--- src/rtl/legv8_pkg.sv ---
// Shared LEGv8 fetch constants and fetch-FSM state encoding.
// Pure declarations: no latency, no flow control.
package legv8_pkg;

    localparam logic [31:0] LEGV8_NOP = 32'hD503201F;
    localparam int unsigned PC_INC    = 4;

    typedef enum logic [1:0] {
        ST_BOOT  = 2'd0,
        ST_REQ   = 2'd1,
        ST_HOLD  = 2'd2,
        ST_DRAIN = 2'd3
    } fetch_state_t;

endpackage

--- src/rtl/legv8_ifid_reg.sv ---
// IF/ID pipeline register: one-cycle load, flush beats hold, hold beats load.
// A cycle with nothing to load and no hold leaves a bubble (valid=0, NOP).
module legv8_ifid_reg #(
    parameter int PC_W = 64
) (
    input  logic            clk,
    input  logic            rst,
    input  logic            flush,
    input  logic            hold,
    input  logic            load_vld,
    input  logic [PC_W-1:0] load_pc,
    input  logic [31:0]     load_instr,
    output logic            ifid_valid,
    output logic [PC_W-1:0] ifid_pc,
    output logic [31:0]     ifid_instr
);
    import legv8_pkg::*;

    always_ff @(posedge clk or posedge rst) begin
        if (rst) begin
            ifid_valid <= 1'b0;
            ifid_pc    <= '0;
            ifid_instr <= LEGV8_NOP;
        end else if (flush) begin
            ifid_valid <= 1'b0;
            ifid_pc    <= '0;
            ifid_instr <= LEGV8_NOP;
        end else if (!hold) begin
            if (load_vld) begin
                ifid_valid <= 1'b1;
                ifid_pc    <= load_pc;
                ifid_instr <= load_instr;
            end else begin
                ifid_valid <= 1'b0;
                ifid_pc    <= '0;
                ifid_instr <= LEGV8_NOP;
            end
        end
    end

endmodule

--- src/rtl/legv8_if_stage.sv ---
// LEGv8 fetch stage: PC, imem req/ack handshake, one-entry hold buffer, IF/ID load.
// Ack in cycle N shows in IF/ID after edge N+1; ID stall parks one fetch in the hold buffer.
module legv8_if_stage #(
    parameter int              PC_W     = 64,
    parameter logic [PC_W-1:0] RESET_PC = '0
) (
    input  logic            clk,
    input  logic            rst,
    input  logic            pc_src,
    input  logic [PC_W-1:0] branch_target,
    input  logic            stall,
    output logic            imem_req,
    output logic [PC_W-1:0] imem_addr,
    input  logic            imem_ack,
    input  logic [31:0]     imem_rdata,
    output logic            ifid_valid,
    output logic [PC_W-1:0] ifid_pc,
    output logic [31:0]     ifid_instr,
    output logic [PC_W-1:0] pc
);
    import legv8_pkg::*;

    fetch_state_t    state;
    logic            hold_vld;
    logic [PC_W-1:0] hold_pc;
    logic [31:0]     hold_instr;

    logic            ack_take;
    logic            ifid_hold;
    logic [PC_W-1:0] pc_inc;
    logic [PC_W-1:0] target;
    logic            load_vld;
    logic [PC_W-1:0] load_pc;
    logic [31:0]     load_instr;

    assign ack_take  = imem_req & imem_ack;
    // An empty IF/ID can always accept, even while ID is stalling.
    assign ifid_hold = stall & ifid_valid;
    assign pc_inc    = pc + PC_W'(PC_INC);
    assign target    = branch_target & ~PC_W'(3);

    always_comb begin
        load_vld   = 1'b0;
        load_pc    = imem_addr;
        load_instr = imem_rdata;
        if (state == ST_REQ && ack_take) begin
            load_vld = 1'b1;
        end else if (state == ST_HOLD && hold_vld) begin
            load_vld   = 1'b1;
            load_pc    = hold_pc;
            load_instr = hold_instr;
        end
    end

    always_ff @(posedge clk or posedge rst) begin
        if (rst) begin
            state      <= ST_BOOT;
            pc         <= RESET_PC;
            imem_addr  <= RESET_PC;
            imem_req   <= 1'b0;
            hold_vld   <= 1'b0;
            hold_pc    <= '0;
            hold_instr <= LEGV8_NOP;
        end else if (pc_src) begin
            pc       <= target;
            hold_vld <= 1'b0;
            unique case (state)
                ST_REQ, ST_DRAIN: begin
                    // Without an ack the old request must stay on the bus until it completes.
                    if (ack_take) begin
                        imem_addr <= target;
                        state     <= ST_REQ;
                    end else begin
                        state <= ST_DRAIN;
                    end
                end
                default: begin
                    imem_addr <= target;
                    imem_req  <= 1'b1;
                    state     <= ST_REQ;
                end
            endcase
        end else begin
            unique case (state)
                ST_BOOT: begin
                    imem_addr <= pc;
                    imem_req  <= 1'b1;
                    state     <= ST_REQ;
                end
                ST_REQ: begin
                    if (ack_take) begin
                        if (!ifid_hold) begin
                            pc        <= pc_inc;
                            imem_addr <= pc_inc;
                        end else begin
                            hold_vld   <= 1'b1;
                            hold_pc    <= imem_addr;
                            hold_instr <= imem_rdata;
                            imem_req   <= 1'b0;
                            state      <= ST_HOLD;
                        end
                    end
                end
                ST_HOLD: begin
                    if (!stall) begin
                        hold_vld  <= 1'b0;
                        pc        <= pc_inc;
                        imem_addr <= pc_inc;
                        imem_req  <= 1'b1;
                        state     <= ST_REQ;
                    end
                end
                ST_DRAIN: begin
                    if (ack_take) begin
                        imem_addr <= pc;
                        state     <= ST_REQ;
                    end
                end
                default: begin
                    imem_req <= 1'b0;
                    state    <= ST_BOOT;
                end
            endcase
        end
    end

    legv8_ifid_reg #(
        .PC_W (PC_W)
    ) u_ifid (
        .clk        (clk),
        .rst        (rst),
        .flush      (pc_src),
        .hold       (ifid_hold),
        .load_vld   (load_vld),
        .load_pc    (load_pc),
        .load_instr (load_instr),
        .ifid_valid (ifid_valid),
        .ifid_pc    (ifid_pc),
        .ifid_instr (ifid_instr)
    );

endmodule

--- config.mk ---
export PLATFORM = ihp-sg13g2
export DESIGN_NAME = legv8_if_stage
export DESIGN_NICKNAME = d
export VERILOG_FILES = /design/src/rtl/legv8_pkg.sv /design/src/rtl/legv8_ifid_reg.sv /design/src/rtl/legv8_if_stage.sv
export SDC_FILE = /design/constraint.sdc
export NUM_CORES = 1
export LEC_CHECK = 0
export ABC_AREA = 1
export BUFFER_PORTS_ARGS = -buffer_cell sg13g2_buf_4
export CAP_MARGIN = 20
export CORE_MARGIN = 17
export CORE_UTILIZATION = 51
export DETAILED_ROUTE_END_ITERATION = 6
export HOLD_SLACK_MARGIN = 0.08
export PLACE_DENSITY = 0.89
export SYNTH_ARGS = -nofsm -noshare
export SYNTH_HDL_FRONTEND = slang
export SYNTH_SLANG_ARGS = --single-unit
--- constraint.sdc ---
create_clock -name clk -period 6 [get_ports clk]
set_input_delay 0 -clock clk [delete_from_list [all_inputs] [get_ports clk]]
set_output_delay 0 -clock clk [all_outputs]
set_load 0.02 [all_outputs]
**Yosys cells after proc, flatten, opt, wreduce, memory -nomap -nowiden**

Cells that the tools add are included.

- Add/sub/neg operators: 1
- Eq/ne operators: 11
- Mux-type cells: 44
- Bitwise gates (word level): 3
- Reduce and logical (&&, ||, !) cells: 12

Operators with widths:

| operator | number |
|---|---|
| 64-bit 2-to-1 mux | 13 |
| 64-bit case mux with 4 select lines | 1 |
| 32-bit 2-to-1 mux | 5 |
| 64-bit case mux with 2 select lines | 1 |
| 64-bit by 3-bit adder with 64-bit output, second input constant | 1 |
| 3-bit inequality test, second input constant | 6 |
| 4-bit AND reduction | 4 |
| 1-bit 2-to-1 mux | 14 |
| 2-bit 2-to-1 mux | 7 |
| 5-bit AND reduction | 2 |
| 2-bit case mux with 4 select lines | 1 |
| 2-bit equality test, second input constant | 2 |
| 2-bit inequality test, second input constant | 2 |
| 4-bit nonzero test | 1 |
| 1-bit case mux with 3 select lines | 1 |
| 3-bit nonzero test | 1 |
| 1-bit AND | 2 |
| 2-bit by 1-bit equality test with 1-bit output, second input constant | 1 |
| 1-bit logical AND | 2 |
| 2-bit logical NOT | 1 |
| 1-bit case mux with 2 select lines | 1 |
| 2-bit OR reduction | 1 |
| 1-bit inverter | 1 |

- Register bits after elaboration: 325
- Bits of input ports: 101
- Output and inout bits: 226

**Longest topological paths before layout**

Gate-level depths: netlist of the first run.

- Word-level depth: 7
- Mapped depth: 19
- Depth with buffers taken out: 18

**By module**

Synthesis of the first run repeated with hierarchy kept, for this count alone.

- Cell total of the unflattened synthesis: 1974
- Area total of the unflattened synthesis: 29527.3 sq um

By module, submodules not included:

| module | times used | cells each | area an instance (sq um) |
|---|---|---|---|
| legv8_if_stage | 1 | 1523 | 21874.2 |
| legv8_ifid_reg | 1 | 451 | 7653.1 |

**Least setup slack after synthesis of the first run**

OpenSTA, ideal clock, no wires.

- Path kind: reg-to-reg
- Start point: register pc[3]
- End point: register pc[59]
- Library setup time: 124 ps
- Arrival: 1954 ps
- Data required time: 5876 ps
- Slack: 3921 ps
- Cell stages (with the launch flop): 16
- Period minus slack after synthesis: 2079 ps
- Path through: dfrbpq_1 -> nand2_2 -> nor3_2 -> nand4_1 -> nor3_2 -> nand4_1 -> nor3_2 -> nand3_1 -> buf_4 -> nor3_2 -> nand3_1 -> nor3_2 -> nand2b_1 -> nand3_1 -> and2_1 -> a21oi_1

- Cells in the longest elaborated chain, start to end: 5
- Elaborated cells between the ends (all ways): 6

RTL lines:

| element | RTL line | RTL |
|---|---|---|
| from (decl) | legv8_if_stage.sv:19 | `output logic [PC_W-1:0] pc` |
| from (signal assigned) | legv8_if_stage.sv:65 | `pc <= target;` |
| from (signal assigned) | legv8_if_stage.sv:93 | `pc <= pc_inc;` |
| from (signal assigned) | legv8_if_stage.sv:107 | `pc <= pc_inc;` |
| 64-bit by 3-bit adder with 64-bit output * | legv8_if_stage.sv:39 | `assign pc_inc = pc + PC_W'(PC_INC);` |
| 64-bit 2-to-1 mux | legv8_if_stage.sv:92 | `if (!ifid_hold) begin` |
| 64-bit 2-to-1 mux | legv8_if_stage.sv:91 | `if (ack_take) begin` |
| 64-bit case mux with 2 select lines * | legv8_if_stage.sv:84 | `unique case (state)` |
| 64-bit 2-to-1 mux * | legv8_if_stage.sv:64 | `end else if (pc_src) begin` |

Every way passes the cells marked *; elsewhere a longest branch is shown, timed or not. The select of a mux whose other input is x is not followed.
A chain may end at the register's enable or synchronous reset.

**Worst setup path in the final report of the first run**

- Start point: register pc[2]
- End point: register imem_addr[60]

- Cells in the longest elaborated chain, start to end: 5
- Elaborated cells between the ends (all ways): 6

RTL lines:

| element | RTL line | RTL |
|---|---|---|
| 64-bit by 3-bit adder with 64-bit output * | legv8_if_stage.sv:39 |  |
| 64-bit 2-to-1 mux | legv8_if_stage.sv:92 |  |
| 64-bit 2-to-1 mux | legv8_if_stage.sv:91 |  |
| 64-bit case mux with 4 select lines * | legv8_if_stage.sv:84 |  |
| 64-bit 2-to-1 mux * | legv8_if_stage.sv:64 |  |
| to (signal assigned) | legv8_if_stage.sv:71 | `imem_addr <= target;` |
| to (signal assigned) | legv8_if_stage.sv:86 | `imem_addr <= pc;` |
| to (signal assigned) | legv8_if_stage.sv:94 | `imem_addr <= pc_inc;` |
| to (decl) | legv8_if_stage.sv:13 | `output logic [PC_W-1:0] imem_addr,` |

Marks and branches as above.

==> summary.md, run 1 <==
| Metric | Value |
|---|---|
| Setup CP Type | `flop to flop` |
| Top_reg_cell synth | `dfrbpq_1` |
| Slowest stage cell, crit path | `nand4_1` |
| Die Area | `0.07398 mm²` |
| Final min period | `3.015 ns` |
| Max_cap viols | `0` |
| Total length of routed Metal4 wires | `6895 µm` |
| Drt pass-1 iters | `5` |
| Die Ht | `272.0 µm` |
| GPL Wtd Cong | `0.5743` |
| PostCTS Resize Cnt | `0` |
| DRC Markers | `0` |
| Layout cell share with drive strength beyond 1 | `15.29%` |
| Vias in the first global route | `15810` |
| PwrDens | `218.0 mW/mm²` |
| Top Layer Used | `Metal5` |
| Filler cells | `2478` |
| Number of tapcells | `0` |
| Top cells by area, synth | `dfrbpq_1 54%, o21ai_1 12%, nand2_1 11%` |
| Post-synth top area cell | `dfrbpq_1` |
| Pleak | `1445 nW` |
| Initial antenna violation count | `0` |
| Worst setup EP type | `flop` |
| Post-DRT Antenna Nets | `0` |
| Longest Clk Path Bufs | `3` |
| RSZ-0062 raised after global routing | `false` |
| Post-synthesis sequential area ratio | `54.27%` |
| F_max | `0.3317 GHz` |
| WL per Instance | `29.96 µm` |
| Worst-margin pin slew | `0.4987 ns` |
| Chip Width | `272.0 µm` |
| Root buf cell | `buf_8` |
| Max IR drop VDD | `7.484 mV` |
| Initial Utilization | `51.88%` |
| Final Cycle Share | `50.25%` |
| Clock sinks | `320` |
| Worst-path maximum fanout | `5` |
| Via density | `6.412` |
| Critical Path AT | `3.20 ns` |
| Final Hold Fails | `0` |
| Final Setup Violations | `0` |
| Reg area | `0.01568 mm²` |
| Final net count | `2653` |
| Status | `complete, no violations` |
| Antenna diode count | `0` |
| Initial DRC Count | `1258` |
| First-pass GRT wire length | `114000 µm` |
| Layout Skew | `0.01052 ns` |
| HP Class | `input pin to flop` |
| Port Buffers | `322` |
| Post-CTS Setup Bufs | `0` |
| Worst path cell trace | `nand2_2 -> nor3_2 -> nand4_1 -> nor3_2 -> nand4_1 -> nor3_2 -> nand3_1 -> nor2_2 -> nand2_2 -> nor2_2 -> nand2_2 -> o21ai_1 -> nand3b_1 -> nand2_1 -> o21ai_1 -> a21oi_1` |
| Clk Latency, worst-skew pair | `0.31 ns` |
| Area added between synthesis and finish | `31.05%` |
| Area occupied by multi-input gates | `0.01064 mm²` |
| Tot GR Track Use | `13.08%` |
| Yosys top cell area share | `54.27%` |
| CTS HTree Levels | `3` |
| WP data required | `6.18 ns` |
| Placed Area | `0.03421 mm²` |
| Core box area | `0.05568 mm²` |
| Mapped Cells | `1989` |
| Mean Syn Cell Area | `14.52 µm²` |
| Grt ovf | `0` |
| Cell variety after synth | `27` |
| WL final | `76400 µm` |
| Worst path max stage delay | `0.34 ns` |
| Metal3 wire length | `32050 µm` |
| Yosys warns | `1` |
| Largest net degree at the start of global routing | `9` |
| Ports | `327` |
| Hold-fix buffers, CTS | `99` |
| DR vias | `16350` |
| Clk slew on worst S/H paths | `0.03 ns` |
| Row Count | `62` |
| Pins over their slew limit | `0` |
| Finished Cell Area | `0.03786 mm²` |
| Yosys reg bits | `320` |
| WP buf/inv | `0` |
| CTS tree | `built` |
| CP top delay family | `simple AND/OR/NAND/NOR gates` |
| DRT Metal2 WL | `37410 µm` |
| Crit start category | `flop` |
| Post-synthesis cell area | `0.02889 mm²` |
| Slew margin rel. | `80.11%` |
| Fin Setup TNS | `0 ns` |
| HPWL after detailed placement | `57550 µm` |
| CTS Buf Count | `49` |
| Max-fanout violation count | `0` |
-- stage by stage --
stage	hold slack, ns	util, %	total power [mW]	cells	setup slack [ns]
floorplan	0.08146	-	5.318	1990	0.3989
global placement	0.1628	61.44	6.360	2402	3.309
detailed placement	0.1674	61.44	6.452	2402	3.117
CTS	0.08871	67.99	8.193	2550	3.097
global route	0.1237	67.99	8.579	2550	2.775
finish	0.1212	67.99	8.252	2550	2.985
-- worst paths after layout --
check                                        endpoint                    start  cells past startpoint  slack, ns
min in group asynchronous  hold_instr[29]$_DFFE_PP0P_                      rst                      3       0.47
setup reg to reg            imem_addr[60]$_DFFE_PP0P_        pc[2]$_DFFE_PP0P_                     16       2.99
hold reg to reg               hold_pc[56]$_DFFE_PP0P_  hold_pc[56]$_DFFE_PP0P_                      2       0.29
hold / removal                   imem_req$_DFFE_PP0P_                 imem_ack                      5       0.12
max in group asynchronous     hold_pc[46]$_DFFE_PP0P_                      rst                     10       3.84
setup / recovery            imem_addr[60]$_DFFE_PP0P_        pc[2]$_DFFE_PP0P_                     16       2.99
-- tightest hold or removal path: cells and delay by family --
| family | cells | cell delay [ns] |
|---|---|---|
| simple gates | 2 | 0.18 |
| compound gates | 2 | 0.16 |
| buf+inv | 1 | 0.06 |
-- layer usage --
layer   GRT usage [%]  up-vias
Metal5              0        -
Metal3          19.59      858
Metal4          1.722        7
Metal2          32.45     7624
Metal1              -     7862
-- registers in the layout (all words and copies together), names as in the netlist --
name	flops
pc	62
imem_req	1
hold_instr	32
hold_vld	1
imem_addr	63
hold_pc	63
u_ifid.ifid_valid	1
state	2
u_ifid.ifid_instr	32
u_ifid.ifid_pc	63
-- cells in the mapped netlist (all sizes together) (2+ instances only) --
master,number
nand3b,3
a21o,2
nand2b,7
buf,127
nor4,3
and3,13
and2,4
nand2,454
nand4,4
dfrbpq,320
a21oi,128
nor2,71
nand3,49
o21ai,393
nor2b,2
nor3,19
a22oi,88
inv,299
-- area by class of cell --
class	instances	area share, %
inverter	299	4.309
sequential	320	41.41
tie	2	0.03834
clock buffer	49	5.353
timing repair buffer	638	20.78
multi-input combinational	1242	28.11
-- kinds of logic after synthesis --
family / synth area share [%]
compound gates: 19.81
xor+xnor: 0.05025
buf+inv: 8.864
flops: 54.27
other cells: 0.02513
simple gates: 16.98
-- report_power, final --
| group | internal, mW | switching (mW) | total, mW |
|---|---|---|---|
| registers | 3.72 | 0.326 | 4.04 |
| clock network | 1.08 | 0.610 | 1.69 |
| logic | 0.966 | 1.56 | 2.52 |
| total | 5.76 | 2.49 | 8.25 |
-- layout by cell type (no fill, tap or decap) --
master         Yosys  routed
buf_8              0       9
nand3_1           49      49
and2_1             4       4
nor2_2             5       5
nor3_2             5       5
a221oi_1           1       1
a21o_1             2       2
buf_4              1     322
nor2_1            66      66
nand2_2            6       6
dfrbpq_1         320     320
nand3b_1           3       3
buf_1            126     217
nand4_1            4       4
xnor2_1            1       1
nor3_1            14      14
nor2b_1            1       1
a21oi_1          128     128
nor2b_2            1       1
a22oi_1           88      88
inv_1            297     297
buf_16             0      40
nor4_1             3       3
tielo              1       2
nand2_1          448     448
and3_1            13      13
o21ai_1          393     393
nand2b_1           7       7
inv_2              2       2
dlygate4sd3_1      0      99
(Power assumes the default switching activity.)
==> run 2: changes to the inputs <==
--- a/config.mk
+++ b/config.mk
@@ -9,10 +9,10 @@
 export BUFFER_PORTS_ARGS = -buffer_cell sg13g2_buf_4
 export CAP_MARGIN = 20
 export CORE_MARGIN = 17
-export CORE_UTILIZATION = 51
+export CORE_UTILIZATION = 56
 export DETAILED_ROUTE_END_ITERATION = 6
 export HOLD_SLACK_MARGIN = 0.08
-export PLACE_DENSITY = 0.89
+export PLACE_DENSITY = 0.92
 export SYNTH_ARGS = -nofsm -noshare
 export SYNTH_HDL_FRONTEND = slang
 export SYNTH_SLANG_ARGS = --single-unit
==> constraint.sdc (replaced) <==
create_clock -name clk -period 3 [get_ports clk]
set_input_delay 0 -clock clk [delete_from_list [all_inputs] [get_ports clk]]
set_output_delay 0 -clock clk [all_outputs]
set_load 0.02 [all_outputs]
==> summary.md, run 2 (synthesis gave the netlist of run 1 again) <==
| Metric | Value |
|---|---|
| Logic gate share of total power | `30.7% (about the same)` |
| Worst-path maximum fanout | `5 (unchanged)` |
| Crit start category | `flop` |
| Final Core Density | `75.10% (+7.1 points)` |
| Area added between synthesis and finish | `31.36%` |
| PwrDens | `435.6 mW/mm² (+100%)` |
| Max IR drop VDD | `17.89 mV (+140%)` |
| Sw Pwr | `5.020 mW (+100%)` |
| Port Buffers | `322 (unchanged)` |
| Pins over their slew limit | `0 (unchanged)` |
| Fin Hold WS | `0.1637 ns (+0.04245 ns)` |
| Dpl cells | `2413 (+0.46%)` |
| Antenna diode count | `0 (unchanged)` |
| GPL Wtd Cong | `0.5661 (-1.4%)` |
| Setup CP Type | `flop to flop` |
| Vias in the first global route | `15950 (+0.87%)` |
| Final min period | `2.787 ns (-0.2277 ns)` |
| Longest Clk Path Bufs | `3 (unchanged)` |
| Final Setup Violations | `0 (unchanged)` |
| Drt pass-1 iters | `5 (unchanged)` |
| HP Class | `input pin to async pin` |
| PostCTS Resize Cnt | `0 (unchanged)` |
| Chip Width | `261.1 µm (-4.0%)` |
| Worst-margin pin slew | `0.4088 ns (-0.08989 ns)` |
| Finished Cell Area | `0.03795 mm² (+0.23%)` |
| Core box area | `0.05053 mm² (-9.3%)` |
| Largest regs | `hold_pc x63, imem_addr x63, u_ifid.ifid_pc x63` |
| Layout cell share with drive strength beyond 1 | `15.37% (+0.078 points)` |
| Placed Area | `0.03430 mm² (+0.25%)` |
| Commonest non-fill, non-tap cell in the layout | `nand2_1` |
| Die Area | `0.06818 mm² (-7.8%)` |
| Slew margin rel. | `83.70% (+3.6 points)` |
| Sw frac | `30.37% (+0.16 points)` |
| Seq pwr share | `49.0% (about the same)` |
| WP data required | `3.17 ns (-3.01 ns)` |
| CTS tree | `built` |
| F_max | `0.3588 GHz (+8.2%)` |
| Final net count | `2666 (+0.49%)` |
| Max_cap viols | `0 (unchanged)` |
| Final Hold Fails | `0 (unchanged)` |
| Via density | `6.457 (+0.70%)` |
| Max-fanout violation count | `0 (unchanged)` |
| Pwr Total | `16.53 mW (+100%)` |
| Final worst slack | `0.2129 ns (-2.772 ns)` |
| First-pass GRT wire length | `117200 µm (+2.8%)` |
| Layout Cells excl Fill | `2563 (+0.51%)` |
| CTS Buf Count | `49 (unchanged)` |
| Clk Latency, worst-skew pair | `0.31 ns (about the same)` |
| DR vias | `16550 (+1.2%)` |
| Critical Path AT | `2.96 ns (-0.24 ns)` |
| Pre-CTS setup slack | `0.2121 ns (-2.905 ns)` |
| Status | `complete, no violations` |
| Final Cycle Share | `92.90% (+43 points)` |
| Number of tapcells | `0 (unchanged)` |
| Die Ht | `261.1 µm (-4.0%)` |
| Root buf cell | `buf_8` |
| Worst setup EP type | `flop` |
| Row Count | `59 (-4.8%)` |
| Clock sinks | `320 (unchanged)` |
| Initial antenna violation count | `0 (unchanged)` |
| WL final | `77390 µm (+1.3%)` |
| Clk slew on worst S/H paths | `0.03 ns (about the same)` |
| CTS HTree Levels | `3 (unchanged)` |
| Ports | `327 (unchanged)` |
| Initial Utilization | `57.17% (+5.3 points)` |
| WL per Instance | `30.19 µm (+0.79%)` |
| Post-DRT Antenna Nets | `0 (unchanged)` |
| RSZ-0062 raised after global routing | `false` |
| HPWL after detailed placement | `58410 µm (+1.5%)` |
| Fin Setup TNS | `0 ns (unchanged)` |
| Pint | `11.51 mW (+100%)` |
| Grt ovf | `0 (unchanged)` |
| Most frequent cells in the layout | `448 x nand2_1, 393 x o21ai_1, 323 x buf_4, 320 x dfrbpq_1, 296 x inv_1` |
| Initial DRC Count | `1454 (+16%)` |
| Power share of the clock group | `20.4% (about the same)` |
| Layout Skew | `0.01576 ns (+0.005239 ns)` |
| Tot GR Track Use | `14.59% (+1.5 points)` |
| Largest net degree at the start of global routing | `9 (unchanged)` |
| Pleak | `1132 nW (-22%)` |
| DRC Markers | `0 (unchanged)` |
run 2: final cells by class:
class,instances,area [µm²]
multi-input combinational,1242,10640
sequential,320,15680
fill,1983,12580
tie,2,14.52
inverter,299,1633
clock buffer,49,2027
timing repair buffer,651,7953
run 2: power groups by stage:
stage               Sequential [mW]  Clock (mW)  Combinational [mW]
global placement               8.06           0                4.65
detailed placement             8.11           0                4.80
floorplan                      8.44           0                2.13
finish                         8.09        3.37                5.07
global route                   8.18        3.51                5.48
CTS                            8.07        3.35                4.95
run 2: metal layers:
layer   vias to the layer above  part of all wire (%)  routed length [µm]  global-route usage (%)
Metal4                       16                   8.2                6381                   1.434
Metal1                     7887                     -                   -                       -
Metal5                        -                  0.16                 122                 0.05530
Metal3                      917                    43               33630                   22.16
Metal2                     7729                    48               37250                   36.37
run 2: final timing paths:
kind / startpoint / end / slack (ns) / cells past startpoint
max: pc[3]$_DFFE_PP0P_ / imem_addr[57]$_DFFE_PP0P_ / 0.21 / 17
min: rst / hold_pc[17]$_DFFE_PP0P_ / 0.16 / 3
max reg2reg: pc[3]$_DFFE_PP0P_ / imem_addr[57]$_DFFE_PP0P_ / 0.21 / 17
min reg2reg: hold_pc[11]$_DFFE_PP0P_ / hold_pc[11]$_DFFE_PP0P_ / 0.29 / 2
max in group asynchronous: rst / hold_pc[52]$_DFFE_PP0P_ / 1.97 / 6
min in group clk: imem_rdata[24] / hold_instr[24]$_DFFE_PP1P_ / 0.24 / 3
run 2: repair_timing:
action | CTS | global route
setup endpoints to repair | 0 | 16
setup buffers | 0 | 4
hold endpoints to repair | 185 | 0
hold buffers | 97 | 0
run 2: worst max-delay path, cell delays in order, from the launching register on:
cell and delay (ns):
dfrbpq_1 0.22, nand2_2 0.10, nor3_2 0.10, nand4_1 0.26, nor3_2 0.20, nand4_1 0.29
nor3_2 0.20, nand3_1 0.12, buf_4 0.11, nor2_2 0.12, nand2_2 0.09, nor2_2 0.13
nand4_1 0.28, nand2b_1 0.19, nand2_1 0.09, nand2_1 0.06, nand2_1 0.04, a21oi_1 0.07
==> run 3: changes to the inputs <==
--- a/config.mk
+++ b/config.mk
@@ -9,10 +9,11 @@
 export BUFFER_PORTS_ARGS = -buffer_cell sg13g2_buf_4
 export CAP_MARGIN = 20
 export CORE_MARGIN = 17
-export CORE_UTILIZATION = 56
+export CORE_UTILIZATION = 57
+export CTS_BUF_LIST = sg13g2_buf_4
 export DETAILED_ROUTE_END_ITERATION = 6
 export HOLD_SLACK_MARGIN = 0.08
-export PLACE_DENSITY = 0.92
+export PLACE_DENSITY = 0.94
 export SYNTH_ARGS = -nofsm -noshare
 export SYNTH_HDL_FRONTEND = slang
 export SYNTH_SLANG_ARGS = --single-unit
==> summary.md, run 3 (synthesis gave the netlist of run 1 again) <==
| Metric | Value |
|---|---|
| Status | `complete, no violations` |
| Final Cycle Share | `92.06% (-0.85 points)` |
| Area added between synthesis and finish | `28.46%` |
| Crit start category | `flop` |
| Row Count | `59 (unchanged)` |
| Vias in the first global route | `16180 (+1.4%)` |
| Grt ovf | `0 (unchanged)` |
| Worst R2R Path Depth | `17 (unchanged)` |
| Slew margin rel. | `79.10% (-4.6 points)` |
| Root buf cell | `buf_4` |
| Ports | `327 (unchanged)` |
| WP depth | `17 (unchanged)` |
| Worst path cell trace | `nand2_2 -> nor3_2 -> nand4_1 -> nor3_2 -> nand4_1 -> nor3_2 -> nand3_1 -> buf_4 -> nor2_2 -> nand2_1 -> nor4_1 -> nand2_1 -> nand2_1 -> nand3_1 -> nand2_1 -> nand2_1 -> a21oi_1` |
| GPL Wtd Cong | `0.5757 (+1.7%)` |
| Core box area | `0.05010 mm² (-0.85%)` |
| CTS tree | `built` |
| Max_cap viols | `0 (unchanged)` |
| Chip Width | `259.1 µm (-0.77%)` |
| Critical Path AT | `3.04 ns (+0.08 ns)` |
| Worst-path maximum fanout | `4 (-1)` |
| HP Class | `input pin to flop` |
| WL final | `78030 µm (+0.82%)` |
| Largest net degree at the start of global routing | `9 (unchanged)` |
| Clk slew on worst S/H paths | `0.05 ns (+0.02 ns)` |
| WL per Instance | `29.85 µm (-1.1%)` |
| Pleak | `1126 nW (-0.47%)` |
| Final min period | `2.762 ns (-0.02548 ns)` |
| Final worst slack | `0.2383 ns (+0.02548 ns)` |
| Max IR drop VDD | `9.940 mV (-44%)` |
| Final Hold Fails | `0 (unchanged)` |
| PwrDens | `405.8 mW/mm² (-6.9%)` |
| WP data required | `3.28 ns (+0.11 ns)` |
| Worst setup EP type | `flop` |
| HPWL after detailed placement | `58630 µm (+0.38%)` |
| Filler cells | `1980 (-0.15%)` |
| Worst-margin pin slew | `0.5241 ns (+0.1152 ns)` |
| Post-DRT Antenna Nets | `0 (unchanged)` |
| Initial DRC Count | `1515 (+4.2%)` |
| WP buf/inv | `1 (unchanged)` |
| Fin Setup TNS | `0 ns (unchanged)` |
| Port Buffers | `322 (unchanged)` |
| RSZ-0062 raised after global routing | `false` |
| CTS Buf Count | `65 (+33%)` |
| DR vias | `16880 (+2.0%)` |
| Initial antenna violation count | `0 (unchanged)` |
| Longest Clk Path Bufs | `3 (unchanged)` |
| PostCTS Resize Cnt | `0 (unchanged)` |
| Setup CP Type | `flop to flop` |
| Die Area | `0.06714 mm² (-1.5%)` |
| Number of tapcells | `0 (unchanged)` |
| Antenna diode count | `0 (unchanged)` |
| Final Setup Violations | `0 (unchanged)` |
| Final net count | `2682 (+0.60%)` |
| Pins over their slew limit | `0 (unchanged)` |
| Fin Hold WS | `0.1332 ns (-0.03044 ns)` |
| Dpl cells | `2411 (-0.083%)` |
| Finished Cell Area | `0.03711 mm² (-2.2%)` |
| Tot GR Track Use | `14.90% (+0.32 points)` |
| Pre-CTS setup slack | `0.2775 ns (+0.06540 ns)` |
| CP top delay family | `simple AND/OR/NAND/NOR gates` |
| Max-fanout violation count | `0 (unchanged)` |
| CTS HTree Levels | `3 (unchanged)` |
| Layout cell share with drive strength beyond 1 | `15.91% (+0.54 points)` |
| Clk Latency, worst-skew pair | `0.42 ns (+0.11 ns)` |
| DRC Markers | `0 (unchanged)` |
| Placed Area | `0.03428 mm² (about the same)` |
| Drt pass-1 iters | `5 (unchanged)` |
| Hold Path Cell Cnt | `3` |
| Clock sinks | `320 (unchanged)` |
| First-pass GRT wire length | `116900 µm (-0.21%)` |
| F_max | `0.3621 GHz (+0.92%)` |
| Die Ht | `259.1 µm (-0.77%)` |
| Layout Skew | `0.02065 ns (+0.004890 ns)` |
| Worst path max stage delay | `0.30 ns (about the same)` |
| Initial Utilization | `57.66% (+0.49 points)` |
| Most frequent cells in the layout | `448 x nand2_1, 393 x o21ai_1, 388 x buf_4, 325 x inv_1, 320 x dfrbpq_1` |
| Via density | `6.457 (about the same)` |
| Slowest stage cell, crit path | `nor4_1` |
| Layout Cells excl Fill | `2614 (+2.0%)` |
| Largest regs | `hold_pc x63, imem_addr x63, u_ifid.ifid_pc x63` |
| Cell mode on critical path | `nand2_1` |
| Commonest non-fill, non-tap cell in the layout | `nand2_1` |
-- run 3: timing repair --
action	CTS	global route
endpoints found under the setup margin	0	18
hold buffers	101	0
endpoints found under the hold margin	216	0
setup buffers	0	2
-- run 3: cell type report --
type / instances / area, µm² / share of cell area (%)
clock buffer: 65 / 943.5 / 2.543
timing repair buffer: 651 / 7989 / 21.53
multi-input combinational: 1242 / 10640 / 28.68
sequential: 320 / 15680 / 42.25
tie: 2 / 14.52 / 0.03912
clock inverter: 35 / 208.7 / 0.5623
inverter: 299 / 1633 / 4.401
-- run 3: final timing paths --
path | start | endpoint | slack (ns)
min in group asynchronous | rst | u_ifid.ifid_pc[16]$_DFFE_PP0P_ | 0.25
max | pc[2]$_DFFE_PP0P_ | imem_addr[61]$_DFFE_PP0P_ | 0.24
min reg2reg | hold_pc[50]$_DFFE_PP0P_ | hold_pc[50]$_DFFE_PP0P_ | 0.30
max in group asynchronous | rst | pc[34]$_DFFE_PP0P_ | 1.72
max reg2reg | pc[2]$_DFFE_PP0P_ | imem_addr[61]$_DFFE_PP0P_ | 0.24
min | imem_rdata[30] | hold_instr[30]$_DFFE_PP1P_ | 0.13
-- run 3: worst register-to-register path: cells and delay by family, from the launching register on --
kind,cells,stage delay (ns)
and+or+nand+nor,15,2.21
DFF,1,0.24
buffers and inverters,1,0.11
AOI/OAI and AO/OA,1,0.07
-- run 3: through the flow --
| step | power [mW] | util, % |
|---|---|---|
| after floorplan | 10.57 | - |
| after global placement | 12.71 | 68.43 |
| after detailed placement | 12.91 | 68.43 |
| after CTS | 14.84 | 74.03 |
| after global routing | 15.71 | 74.07 |
| final | 15.06 | 74.07 |
-- run 3: report_power, final --
| part | internal, mW | switching, mW |
|---|---|---|
| combinational | 1.94 | 3.13 |
| clock | 0.838 | 1.06 |
| sequential | 7.40 | 0.689 |
-- run 3: layer usage --
layer / vias to the layer above / global-route usage [%] / wire [µm]
Metal2: 7816 / 36.56 / 36600
Metal3: 1072 / 22.39 / 33030
Metal1: 7963 / - / -
Metal5: - / 0 / 105
Metal4: 27 / 2.351 / 8292
